`config.mk`:
```
export PLATFORM = ihp-sg13g2
export DESIGN_NAME = rx_cp_deserializer
export DESIGN_NICKNAME = d
export VERILOG_FILES = /design/src/rtl/rx_cp_deserializer.sv
export SDC_FILE = /design/constraint.sdc
export NUM_CORES = 1
export LEC_CHECK = 0
export BUFFER_PORTS_ARGS = -buffer_cell sg13g2_buf_1
export CAP_MARGIN = 20
export CORE_MARGIN = 20
export CORE_UTILIZATION = 60
export DETAILED_ROUTE_END_ITERATION = 6
export GPL_TIMING_DRIVEN = 0
export PLACE_DENSITY = 0.87
export SLEW_MARGIN = 20
export SYNTH_ARGS = -nofsm -noshare
export SYNTH_HDL_FRONTEND = slang
export SYNTH_SLANG_ARGS = --single-unit
```
`constraint.sdc`:
```
create_clock -name clk -period 3.3 [get_ports clk]
set_input_delay 0.33 -clock clk [delete_from_list [all_inputs] [get_ports clk]]
set_output_delay 0.33 -clock clk [all_outputs]
set_load 0.03 [all_outputs]
```
`src/rtl/rx_cp_deserializer.sv`:
```
// Receive-side deserializer: gathers one OFDM symbol of interleaved I/Q words,
// strips the cyclic prefix, checks it against the symbol tail and hands the symbol off.
module rx_cp_deserializer #(
    parameter int DATA_W = 16,
    parameter int N_FFT  = 8,
    parameter int CP_LEN = 2
) (
    input  logic                    clk,
    input  logic                    reset,
    input  logic [DATA_W-1:0]       in_data,
    input  logic                    in_valid,
    input  logic                    in_last,
    output logic                    in_ready,
    output logic [N_FFT*DATA_W-1:0] out_phase,
    output logic [N_FFT*DATA_W-1:0] out_quad,
    output logic                    out_valid,
    input  logic                    out_ready,
    output logic                    cp_ok,
    output logic                    frame_err,
    output logic [7:0]              sym_count
);

    localparam int FRAME_W = 2 * (CP_LEN + N_FFT);
    localparam int WCNT_W  = $clog2(FRAME_W);
    localparam logic [WCNT_W-1:0] LAST_WORD = WCNT_W'(FRAME_W - 1);

    typedef enum logic [0:0] {
        ST_COLLECT = 1'b0,
        ST_HOLD    = 1'b1
    } state_e;

    state_e                    state_q, state_d;
    logic [WCNT_W-1:0]         wcnt_q, wcnt_d;
    logic [N_FFT*DATA_W-1:0]   phase_q, phase_d;
    logic [N_FFT*DATA_W-1:0]   quad_q, quad_d;
    logic [CP_LEN*DATA_W-1:0]  cpi_q, cpi_d;
    logic [CP_LEN*DATA_W-1:0]  cpq_q, cpq_d;
    logic                      cp_ok_q, cp_ok_d;
    logic                      frame_err_q, frame_err_d;
    logic [7:0]                sym_count_q, sym_count_d;
    logic                      beat_s;
    logic                      at_last_s;
    int                        sample_s;

    // Prefix sample j must repeat useful sample N_FFT-CP_LEN+j on both rails.
    function automatic logic cp_match(
        input logic [CP_LEN*DATA_W-1:0] ci,
        input logic [CP_LEN*DATA_W-1:0] cq,
        input logic [N_FFT*DATA_W-1:0]  ph,
        input logic [N_FFT*DATA_W-1:0]  qd
    );
        logic ok;
        ok = 1'b1;
        for (int j = 0; j < CP_LEN; j++) begin
            ok = ok && (ci[j*DATA_W +: DATA_W] == ph[(N_FFT-CP_LEN+j)*DATA_W +: DATA_W])
                    && (cq[j*DATA_W +: DATA_W] == qd[(N_FFT-CP_LEN+j)*DATA_W +: DATA_W]);
        end
        return ok;
    endfunction

    // Next-state: word routing, frame alignment check and hand-off.
    always_comb begin
        state_d     = state_q;
        wcnt_d      = wcnt_q;
        phase_d     = phase_q;
        quad_d      = quad_q;
        cpi_d       = cpi_q;
        cpq_d       = cpq_q;
        cp_ok_d     = cp_ok_q;
        frame_err_d = 1'b0;
        sym_count_d = sym_count_q;
        beat_s      = in_valid && (state_q == ST_COLLECT);
        at_last_s   = (wcnt_q == LAST_WORD);
        sample_s    = int'(wcnt_q[WCNT_W-1:1]);
        case (state_q)
            ST_COLLECT: begin
                if (beat_s) begin
                    if (in_last != at_last_s) begin
                        // Misaligned terminator: drop this word and resynchronise.
                        frame_err_d = 1'b1;
                        wcnt_d      = '0;
                    end else begin
                        if (sample_s < CP_LEN) begin
                            if (wcnt_q[0]) begin
                                cpq_d[sample_s*DATA_W +: DATA_W] = in_data;
                            end else begin
                                cpi_d[sample_s*DATA_W +: DATA_W] = in_data;
                            end
                        end else begin
                            if (wcnt_q[0]) begin
                                quad_d[(sample_s-CP_LEN)*DATA_W +: DATA_W] = in_data;
                            end else begin
                                phase_d[(sample_s-CP_LEN)*DATA_W +: DATA_W] = in_data;
                            end
                        end
                        if (at_last_s) begin
                            state_d = ST_HOLD;
                            wcnt_d  = '0;
                            cp_ok_d = cp_match(cpi_d, cpq_d, phase_d, quad_d);
                        end else begin
                            wcnt_d = wcnt_q + WCNT_W'(1);
                        end
                    end
                end else begin
                    wcnt_d = wcnt_q;
                end
            end
            ST_HOLD: begin
                if (out_ready) begin
                    state_d     = ST_COLLECT;
                    sym_count_d = sym_count_q + 8'd1;
                end else begin
                    state_d = ST_HOLD;
                end
            end
            default: begin
                state_d = ST_COLLECT;
                wcnt_d  = '0;
            end
        endcase
    end

    // State and datapath registers.
    always_ff @(posedge clk or negedge reset) begin
        if (!reset) begin
            state_q     <= ST_COLLECT;
            wcnt_q      <= '0;
            phase_q     <= '0;
            quad_q      <= '0;
            cpi_q       <= '0;
            cpq_q       <= '0;
            cp_ok_q     <= 1'b0;
            frame_err_q <= 1'b0;
            sym_count_q <= 8'd0;
        end else begin
            state_q     <= state_d;
            wcnt_q      <= wcnt_d;
            phase_q     <= phase_d;
            quad_q      <= quad_d;
            cpi_q       <= cpi_d;
            cpq_q       <= cpq_d;
            cp_ok_q     <= cp_ok_d;
            frame_err_q <= frame_err_d;
            sym_count_q <= sym_count_d;
        end
    end

    assign in_ready  = (state_q == ST_COLLECT);
    assign out_valid = (state_q == ST_HOLD);
    assign out_phase = phase_q;
    assign out_quad  = quad_q;
    assign cp_ok     = cp_ok_q;
    assign frame_err = frame_err_q;
    assign sym_count = sym_count_q;

endmodule

```
After elaboration in Yosys (flattened, before gate mapping)
Index checks and enable logic that the tools add are counted.
{"block": "op_classes", "n_lt_le_gt_ge": 1, "muxes": 34, "bitwise_logic": 2, "eq_ne": 9, "n_addsub": 5, "shift": 4, "n_reduce_logical": 10}
{"op": "$mux W128", "count": 10}
{"op": "$mux W32", "count": 10}
{"op": "$bwmux W128", "count": 2}
{"op": "$shift A16 B33 Y128 const A", "count": 1}
{"op": "$shiftx A16 B33 Y128", "count": 1}
{"op": "$bwmux W32", "count": 2}
{"op": "$eq A16 B16 Y1", "count": 4}
{"op": "$neg A8 Y33", "count": 1}
{"op": "$neg A9 Y33", "count": 1}
{"op": "$shift A16 B33 Y32 const A", "count": 1}
{"op": "$shiftx A16 B33 Y32", "count": 1}
{"op": "$mux W5", "count": 2}
{"op": "$reduce_and A5 Y1", "count": 2}
{"op": "$add A8 B1 Y8 const B", "count": 1}
{"op": "$ne A4 B3 Y1 const B", "count": 2}
{"op": "$mux W1", "count": 7}
{"op": "$add A5 B1 Y5 const B", "count": 1}
{"op": "$eq A5 B5 Y1 const B", "count": 1}
{"op": "$sub A4 B2 Y5 const B", "count": 1}
{"op": "$logic_and A1 B1 Y1", "count": 4}
{"op": "$lt A4 B2 Y1 const B", "count": 1}
{"op": "$ne A4 B4 Y1 const B", "count": 1}
{"op": "$reduce_and A2 Y1", "count": 2}
{"op": "$reduce_and A4 Y1", "count": 1}
{"op": "other kinds (4)", "count": 5}
{"block": "word_totals", "regBits": 336, "word_cells": 76}

Logic depth before layout (Yosys ltp)
Gate-level depths: netlist (run 1).
{"block": "logic_depth", "depth_word": 13, "mapped_depth": 12, "mapped_depth_nobuf": 8}

Least setup slack after synthesis (run 1)
Ideal clock, no wire load.
{"block": "synth_path", "path_type": "flip-flop to flip-flop", "from": "register wcnt_q[1]", "to": "register cp_ok_q (netlist: cp_ok)", "synth_period_minus_slack_ps": 1545, "setup_time_ps": 128, "t_required_ps": 3172, "setup_slack_ps": 1755, "path_stages_with_launch": 12, "arrival_time_ps": 1418, "n_path_buf": 3, "cell_sequence": "dfrbpq_1 -> buf_16 -> nand2b_1 -> buf_4 -> nor3_2 -> buf_8 -> a21oi_1 -> or2_1 -> a221oi_1 -> nand4_1 -> or4_1 -> o21ai_1"}
{"block": "synth_between", "elab_chain_cells": 13, "word_cells_on_any_way": 43, "cone_classes": "3 x add/sub; 1 x order compare; 6 x eq/ne; 4 x shift; 24 x mux; 1 x bitwise; 4 x reduce/logical"}
{"item": "start, declared", "line_no": "33", "rtl": "logic [WCNT_W-1:0] wcnt_q, wcnt_d;"}
{"item": "start signal, assigned", "line_no": "137", "rtl": "wcnt_q <= wcnt_d;"}
{"item": "$sub A4 B2 Y5", "line_no": "91, 93"}
{"item": "$neg A9 Y33", "line_no": "91, 93"}
{"item": "$shiftx A16 B33 Y128 / $shift A16 B33 Y128 (equally long branches)", "line_no": "91, 93"}
{"item": "$bwmux W128 (on tied branches)", "line_no": "93, 91"}
{"item": "$mux W128", "line_no": "90", "rtl": "if (wcnt_q[0]) begin"}
{"item": "$mux W128", "line_no": "83", "rtl": "if (sample_s < CP_LEN) begin"}
{"item": "$mux W128", "line_no": "78", "rtl": "if (in_last != at_last_s) begin"}
{"item": "$mux W128", "line_no": "77", "rtl": "if (beat_s) begin"}
{"item": "$mux W128", "line_no": "75", "rtl": "case (state_q)"}
{"item": "$eq A16 B16 Y1 (on tied branches)", "line_no": "55, 56"}
{"item": "$logic_and A1 B1 Y1", "line_no": "56", "rtl": "&& (cq[j*DATA_W +: DATA_W] == qd[(N_FFT-CP_LEN+j)*DATA_W +: DATA_W]);"}
{"item": "$logic_and A1 B1 Y1", "line_no": "55", "rtl": "ok = ok && (ci[j*DATA_W +: DATA_W] == ph[(N_FFT-CP_LEN+j)*DATA_W +: DATA_W])"}
{"item": "$logic_and A1 B1 Y1", "line_no": "56"}
{"item": "end signal, assigned", "line_no": "142", "rtl": "cp_ok_q <= cp_ok_d;"}
{"item": "end, declared", "line_no": "38", "rtl": "logic cp_ok_q, cp_ok_d;"}
Several ways; a longest one is shown, not always the timed one. The select of a mux whose other input is x is not followed.
A chain may end at the register's enable or synchronous reset.

Worst setup path in the final report (run 1)
Ends and elaborated chain as after synthesis.

==> results of run 1 <==
worst paths after layout:
check | from | end | slack (ps) | depth (start not counted)
max | wcnt_q[1]$_DFFE_PN0P_ | cp_ok$_DFFE_PN0P_ | 510 | 14
min reg2reg | sym_count[7]$_DFFE_PN0P_ | sym_count[7]$_DFFE_PN0P_ | 280 | 1
min | out_ready | out_valid$_DFF_PN0_ | 210 | 2
min in group asynchronous | reset | out_phase[106]$_DFFE_PN0P_ | 580 | 3
max in group asynchronous | reset | out_phase[52]$_DFFE_PN0P_ | 1850 | 6
max reg2reg | wcnt_q[1]$_DFFE_PN0P_ | cp_ok$_DFFE_PN0P_ | 510 | 14
worst max-delay path: cells and delay by family, from the launching register on:
kind / cells / cell delay (ps)
xor+xnor: 1 / 120
compound gates: 1 / 130
mux: 1 / 220
flops: 1 / 230
buf+inv: 6 / 1070
simple gates: 5 / 880
synthesized netlist by cell type, drive strengths merged:
cell type | instances | area [µm²]
nor4 | 10 | 142
o21ai | 284 | 2580
xnor2 | 46 | 668
nor2 | 44 | 337
and3 | 2 | 25.4
and4 | 5 | 72.6
or2 | 13 | 118
or3 | 7 | 88.9
a21oi | 42 | 386
or4 | 4 | 58.1
nand3b | 9 | 114
buf | 159 | 1670
nor3 | 34 | 337
a221oi | 18 | 261
dfrbpq | 336 | 16500
nor2b | 7 | 67.1
and2 | 10 | 90.7
nand2 | 299 | 2200
nand2b | 12 | 114
a22oi | 48 | 521
nand3 | 46 | 417
a21o | 29 | 368
mux2 | 119 | 2160
nand4 | 18 | 196
xor2 | 16 | 232
inv | 61 | 332
stage by stage:
step | cells | area, µm² | utilization | setup TNS [ps] | power (mW)
3_3_place_gp | 1954 | 32000 | 0.654 | -1591100 | 7.87
2_1_floorplan | 1678 | 30000 | - | 0 | 7.27
3_5_place_dp | 2137 | 33300 | 0.681 | 0 | 7.86
5_1_grt | 2194 | 35700 | 0.730 | 0 | 11.6
4_1_cts | 2194 | 35700 | 0.730 | 0 | 11.3
6_report | 2194 | 35700 | 0.730 | 0 | 11.4
sequential cells by signal (all words and copies together), names as in the netlist:
signal     flops
out_quad     128
frame_err      1
out_valid      1
wcnt_q         5
out_phase    128
cpi_q         32
sym_count      8
cp_ok          1
cpq_q         32
where the power goes:
part / switching (mW) / total [mW] / internal (mW)
Combinational: 1.02 / 1.59 / 0.570
Sequential: 0.225 / 6.31 / 6.09
Clock: 1.22 / 3.53 / 2.30
area by class of cell:
cell class	count	share of cell area
inverters	61	0.00929
plain buffers	159	0.0467
flip-flops and latches	336	0.461
clock buffers	57	0.0669
multi-input cells	1122	0.323
repair buffers	459	0.0932
per-layer routing:
layer	vias to the layer above	global-route usage
Metal1	7060	-
Metal2	7577	0.389
Metal3	1255	0.255
Metal4	103	0.0275
Metal5	-	0.00408
cell families (layout without fill, tap and decap cells):
kind of cell | count (synthesis) | in the layout | synth area share
XOR/XNOR | 62 | 62 | 0.0300
flip-flops | 336 | 336 | 0.549
AND/OR/NAND/NOR | 520 | 520 | 0.146
AO/OA/AOI/OAI | 421 | 421 | 0.137
buffers and inverters | 220 | 736 | 0.0666
multiplexers | 119 | 119 | 0.0720
==> metrics, run 1 <==
Metal3 WL=38500 µm; Multi-input gate area=0.0115 mm²; Horiz. Die Dim=264 µm; Final setup viols=0; Remaining DRCs=0; Req. time, crit path=3490 ps; FF+latch area=0.0165 mm²; Setup WS post-layout=511 ps; vias in the first global route=15300; Fin Clk Skew=8.69 ps; routability cong.=0.608; CP Cell Sequence=buf_16, buf_1, nor2_2, nand3_1, buf_4, buf_1, buf_4, buf_1, mux2_1, xnor2_1, nand4_1, nor4_2, nand4_1, o21ai_1; max_cap viols=0; routed via count=16000; FP Rows=58; Final Hold Fails=0; Tcrit/Tclk final=0.845; syn_nets=1699; Crit Path Max Fanout=8; Seq/Total Area, Yosys=0.549; count of cell types in the netlist=37; Post-Route WL=89300 µm; CTS sink count=336; ant diodes=0; # resized after CTS=0; hold crit path type=in -> reg; max frequency=359 MHz; Die Area=0.0695 mm²; Longest Clk Path Bufs=3; DRT Metal2 WL=39400 µm; Place WS=642 ps; cell mode on critical path=buf_1; Synth Register Bits=336; WL Metal4=10100 µm; TritonCTS Buffers=51; mean post-synth cell area=17.9 µm²; worst-skew pair later-pin latency=330 ps; yosys warns=1; Leak=1100 nW; IO Port Bufs=276; first-pass GRT wire length=128000 µm; Synth Instances=1678; RSZ-0062 raised after global routing=false; commonest non-fill, non-tap cell in the layout=buf_1; io pins=289; H-Tree Depth=3; P&R area growth vs syn=19.1%; highest routed layer=Metal5; antenna violations before repair=0; CP startpoint kind=flip-flop; setup bufs post-CTS=0; initial core utilization=0.613; crit path max-delay cell type=nor4_2; Detail Placement HPWL=69100 µm; Pins Over Slew Limit=0; total grt overflow=0; WL per Instance=40.7 µm; Worst-path clk slew=30 ps; final net count=2211; Power Dens Cells=320 mW/mm²; Initial DRC Count=1619; DR pass1 iterations=5; crit path kind=reg -> reg; Core ar.=0.0489 mm²; CTS Hold Buffers Added=0; root buf cell=buf_8; fill count=2020; CP endpoint kind=flip-flop; worst slew pin tran=480 ps; n_taps=0; CTS tree=done; CP peak stage delay=260 ps; Die Span Y=264 µm; share of cells above drive strength 1=0.0761; Vias/cell=7.29; max-fanout violation count=0; most frequent cells in the layout=buf_1, dfrbpq_1, nand2_1, o21ai_1, mux2_1; slew margin rel.=0.808; GRT Overall Usage=0.165; crit path DAT=2970 ps; Peak supply drop=3.59 mV; mapped cell area=0.0300 mm²; antenna-violating nets left=0; final hold slack=207 ps; largest net degree at the start of global routing=9; status=completed; fin crit period=2790 ps
Power figures use the tool's default switching activity.
==> run 2: changes to the inputs <==
--- a/config.mk
+++ b/config.mk
@@ -8,10 +8,10 @@
 export BUFFER_PORTS_ARGS = -buffer_cell sg13g2_buf_1
 export CAP_MARGIN = 20
 export CORE_MARGIN = 20
-export CORE_UTILIZATION = 60
+export CORE_UTILIZATION = 57
 export DETAILED_ROUTE_END_ITERATION = 6
 export GPL_TIMING_DRIVEN = 0
-export PLACE_DENSITY = 0.87
+export PLACE_DENSITY = 0.83
 export SLEW_MARGIN = 20
 export SYNTH_ARGS = -nofsm -noshare
 export SYNTH_HDL_FRONTEND = slang
==> constraint.sdc (replaced) <==
create_clock -name clk -period 2.7 [get_ports clk]
set_input_delay 0.27 -clock clk [delete_from_list [all_inputs] [get_ports clk]]
set_output_delay 0.27 -clock clk [all_outputs]
set_load 0.03 [all_outputs]
==> metrics, run 2 (synthesis results as in run 1) <==
Longest Clk Path Bufs=3; CTS Hold Buffers Added=0; initial core utilization=0.588; Post-Route WL=89600 µm; routability cong.=0.607; Placed Area=0.0333 mm²; max frequency=383 MHz; CP Cell Sequence=buf_16, buf_1, nor2_2, nand3_1, buf_4, buf_2, buf_4, buf_1, mux2_1, xnor2_1, nand4_1, nor4_2, nand4_1, o21ai_1; status=completed; hold crit path type=in -> reg; Vias/cell=7.17; largest net degree at the start of global routing=9; CP startpoint kind=flip-flop; first-pass GRT wire length=127000 µm; CP top delay family=buffers and inverters; Initial DRC Count=1513; commonest non-fill, non-tap cell in the layout=buf_1; Fin Clk Skew=11.9 ps; total grt overflow=0; Req. time, crit path=2890 ps; Final Hold Fails=0; CTS sink count=336; RSZ-0062 raised after global routing=false; n_taps=0; CP endpoint kind=flip-flop; vias in the first global route=15000; Crit Path Max Fanout=8; Core ar.=0.0511 mm²; Remaining DRCs=0; WP depth=14; WL per Instance=40.8 µm; H-Tree Depth=3; Peak supply drop=9.44 mV; Detail Placement HPWL=70300 µm; io pins=289; routed via count=15700; final hold slack=128 ps; most frequent cells in the layout=buf_1, dfrbpq_1, nand2_1, o21ai_1, mux2_1; antenna violations before repair=0; max_cap viols=0; hold path depth=2; reg2reg path depth=14; worst slew pin tran=491 ps; Placed Instances=2137; DR pass1 iterations=5; share of cells above drive strength 1=0.0770; Die Area=0.0726 mm²; root buf cell=buf_8; final net count=2212; Tcrit/Tclk final=0.967; Setup WS post-layout=88.6 ps; Worst-path clk slew=30 ps; worst-skew pair later-pin latency=330 ps; fin crit period=2610 ps; Power Dens Cells=390 mW/mm²; CP peak stage delay=230 ps; Horiz. Die Dim=269 µm; FP Rows=59; Place WS=27.2 ps; CTS tree=done; crit path max-delay cell type=buf_1; crit path DAT=2800 ps; Tot Pwr=13.9 mW; TritonCTS Buffers=51; crit path kind=reg -> reg; P&R area growth vs syn=19.1%; final std cells w/o fill=2195; slew margin rel.=0.804; max-fanout violation count=0; Final setup viols=0; Pins Over Slew Limit=0; IO Port Bufs=276; antenna-violating nets left=0; fin area=0.0358 mm²; Fin Setup TNS=0 ps; Leak=1210 nW; Die Span Y=269 µm; CP bufs+invs=6; final core occ=0.700; GRT Overall Usage=0.157; ant diodes=0
[run 2: where the power goes]
group	switching, mW	internal [mW]
logic	1.23	0.698
registers	0.269	7.44
clock network	1.50	2.81
total	3.00	10.9
[run 2: layout make-up]
type | count | area [µm²]
Buffer | 159 | 1670
Clock buffer | 57 | 2390
Fill cell | 2260 | 15300
Inverter | 61 | 332
Multi-Input combinational cell | 1122 | 11500
Sequential cell | 336 | 16500
Timing Repair Buffer | 460 | 3360
[run 2: final timing paths]
check,startpoint,end,slack (ps)
min in group asynchronous,reset,out_quad[98]$_DFFE_PN0P_,570
worst max-delay path,wcnt_q[1]$_DFFE_PN0P_,cp_ok$_DFFE_PN0P_,90
max in group asynchronous,reset,out_phase[13]$_DFFE_PN0P_,1240
worst max register to register,wcnt_q[1]$_DFFE_PN0P_,cp_ok$_DFFE_PN0P_,90
worst min-delay path,out_ready,out_valid$_DFF_PN0_,130
worst min register to register,out_quad[19]$_DFFE_PN0P_,out_quad[19]$_DFFE_PN0P_,280
[run 2: layer usage]
metal / vias up / track usage / share of wire / wire, µm
Metal2: 7418 / 0.376 / 0.45 / 40500
Metal5: - / 0.00274 / 0.012 / 1050
Metal1: 7054 / - / - / -
Metal3: 1177 / 0.241 / 0.43 / 38300
Metal4: 94 / 0.0242 / 0.11 / 9710
[run 2: worst register-to-register path: cells and delay by family (launching register included)]
| family | cells | stage delay [ps] |
|---|---|---|
| buf+inv | 6 | 980 |
| simple gates | 5 | 840 |
| flops | 1 | 220 |
| mux | 1 | 220 |
| compound gates | 1 | 130 |
| xor+xnor | 1 | 100 |
[run 2: repair_timing]
item                                    4_1_cts  5_1_grt
setup buffers                                 0        1
endpoints found under the setup margin        0       60
gates resized for setup                       0        1
==> run 3: changes to the inputs <==
--- a/config.mk
+++ b/config.mk
@@ -7,8 +7,10 @@
 export LEC_CHECK = 0
 export BUFFER_PORTS_ARGS = -buffer_cell sg13g2_buf_1
 export CAP_MARGIN = 20
+export CELL_PAD_IN_SITES_DETAIL_PLACEMENT = 0
+export CELL_PAD_IN_SITES_GLOBAL_PLACEMENT = 1
 export CORE_MARGIN = 20
-export CORE_UTILIZATION = 57
+export CORE_UTILIZATION = 46
 export DETAILED_ROUTE_END_ITERATION = 6
 export GPL_TIMING_DRIVEN = 0
 export PLACE_DENSITY = 0.83
==> metrics, run 3 (synthesis results as in run 1) <==
Pins Over Slew Limit=0; TritonCTS Buffers=51; Detail Placement HPWL=72900 µm; initial core utilization=0.472; H-Tree Depth=3; reg2reg path depth=14; Clock power frac=0.310; Core ar.=0.0636 mm²; WP depth=14; critical path startpoint=wcnt_q[1]$_DFFE_PN0P_; antenna-violating nets left=0; RSZ-0062 raised after global routing=false; Tcrit/Tclk final=0.934; final hold slack=108 ps; P&R area growth vs syn=19.2%; reg2reg end=cp_ok$_DFFE_PN0P_; Longest Clk Path Bufs=3; critical path capture point=cp_ok$_DFFE_PN0P_; max_cap viols=0; Post-Route WL=91900 µm; final net count=2210; IO Port Bufs=276; ant diodes=0; fill count=3457; worst slew pin tran=500 ps; sequential share of power=0.552; FF-to-FF Start=wcnt_q[1]$_DFFE_PN0P_; routability cong.=0.569; vias in the first global route=15000; share of cells above drive strength 1=0.0807; Place WS=-60.8 ps; CP peak stage delay=230 ps; Leak=1950 nW; DR pass1 iterations=6; Placed Area=0.0333 mm²; io pins=289; DRT Metal2 WL=43300 µm; final std cells w/o fill=2193; CTS tree=done; routed via count=15300; status=completed; slew margin rel.=0.801; Final setup viols=0; max-fanout violation count=0; FP Rows=66; Comb power frac=0.138; Req. time, crit path=2900 ps; Placed Instances=2135; Final Hold Fails=0; Tot Pwr=14.0 mW; Net Sw Frac=0.216; Initial DRC Count=1253; hold crit path type=in -> reg; Die Area=0.0873 mm²; Peak supply drop=7.05 mV; commonest non-fill, non-tap cell in the layout=buf_1; CP top delay family=buffers and inverters; CTS sink count=336; crit path DAT=2720 ps; Crit Path Max Fanout=8; total grt overflow=0; root buf cell=buf_8; Remaining DRCs=0; worst-skew pair later-pin latency=330 ps; CTS Hold Buffers Added=0; cell mode on critical path=buf_1; Die Span Y=295 µm; crit path kind=reg -> reg; Setup WS post-layout=179 ps; final core occ=0.562; n_taps=0; Metal3 WL=41600 µm; GRT Overall Usage=0.134; Horiz. Die Dim=295 µm; Fin Setup TNS=0 ps; WL per Instance=41.9 µm; antenna violations before repair=0; CP Cell Sequence=buf_16, buf_2, buf_16, buf_1, nand2_1, buf_1, buf_1, a21oi_1, a22oi_1, xor2_1, and4_1, and4_1, nand4_1, o21ai_1; fin area=0.0358 mm²; Vias/cell=6.96; WL Metal4=6540 µm; Power Dens Cells=390 mW/mm²; R2R Setup Slk=180 ps; max frequency=397 MHz; sw power=3.01 mW; largest net degree at the start of global routing=9; first-pass GRT wire length=130000 µm; Worst-path clk slew=30 ps; Power Internal=10.9 mW; most frequent cells in the layout=buf_1, dfrbpq_1, nand2_1, o21ai_1, mux2_1; CP endpoint kind=flip-flop; fin crit period=2520 ps; CP startpoint kind=flip-flop; Fin Clk Skew=11.3 ps; crit path max-delay cell type=xor2_1; CP bufs+invs=6
==> run 3: changes by cell type in the layout (fill, tap and decap cells not counted) <==
cell     before  now
buf_1       529  522
buf_2        60   65
a21oi_1      41   40
a21oi_2       1    2
nand2_1     292  291
nand2_2       7    8
nor2b_1       6    5
nor2b_2       1    2
==> run 3: what timing repair did <==
item                       in CTS  in global routing
setup endpoints to repair      32                 40
pin swaps                       1                  0
gates resized for setup         1                  8
setup buffers                   1                  0
==> run 3: power by group through the flow <==
stage          sequential, mW  combinational, mW  clock [mW]
2_1_floorplan            7.90              0.982           0
3_3_place_gp             7.91               1.78           0
3_5_place_dp             7.75               1.89           0
4_1_cts                  7.70               1.89        4.32
5_1_grt                  7.74               2.06        4.48
6_report                 7.71               1.92        4.33
==> run 3: layout make-up <==
class / count / area (µm²) / share of cell area
Buffer: 159 / 1670 / 0.0466
Clock buffer: 57 / 2390 / 0.0668
Inverter: 61 / 332 / 0.00928
Multi-Input combinational cell: 1122 / 11600 / 0.323
Sequential cell: 336 / 16500 / 0.460
Timing Repair Buffer: 458 / 3350 / 0.0937
==> run 3: routing by layer <==
layer   track usage  share of wire  up-vias
Metal1            -              -     7064
Metal2        0.321           0.47     7394
Metal3        0.217           0.45      770
Metal4      0.00745          0.071       45
Metal5     0.000622         0.0047        -
==> run 3: how the worst min path moves through the flow <==
stage,from,to,slack [ps],depth (start not counted)
final,out_ready,out_valid$_DFF_PN0_,110,2
after global routing,out_ready,out_valid$_DFF_PN0_,70,2
after CTS,out_ready,out_valid$_DFF_PN0_,70,2
after detailed placement,sym_count[7]$_DFFE_PN0P_,sym_count[7]$_DFFE_PN0P_,270,1
after global placement,out_phase[29]$_DFFE_PN0P_,out_phase[29]$_DFFE_PN0P_,270,2
after floorplan,cpi_q[17]$_DFFE_PN0P_,cpi_q[17]$_DFFE_PN0P_,260,2
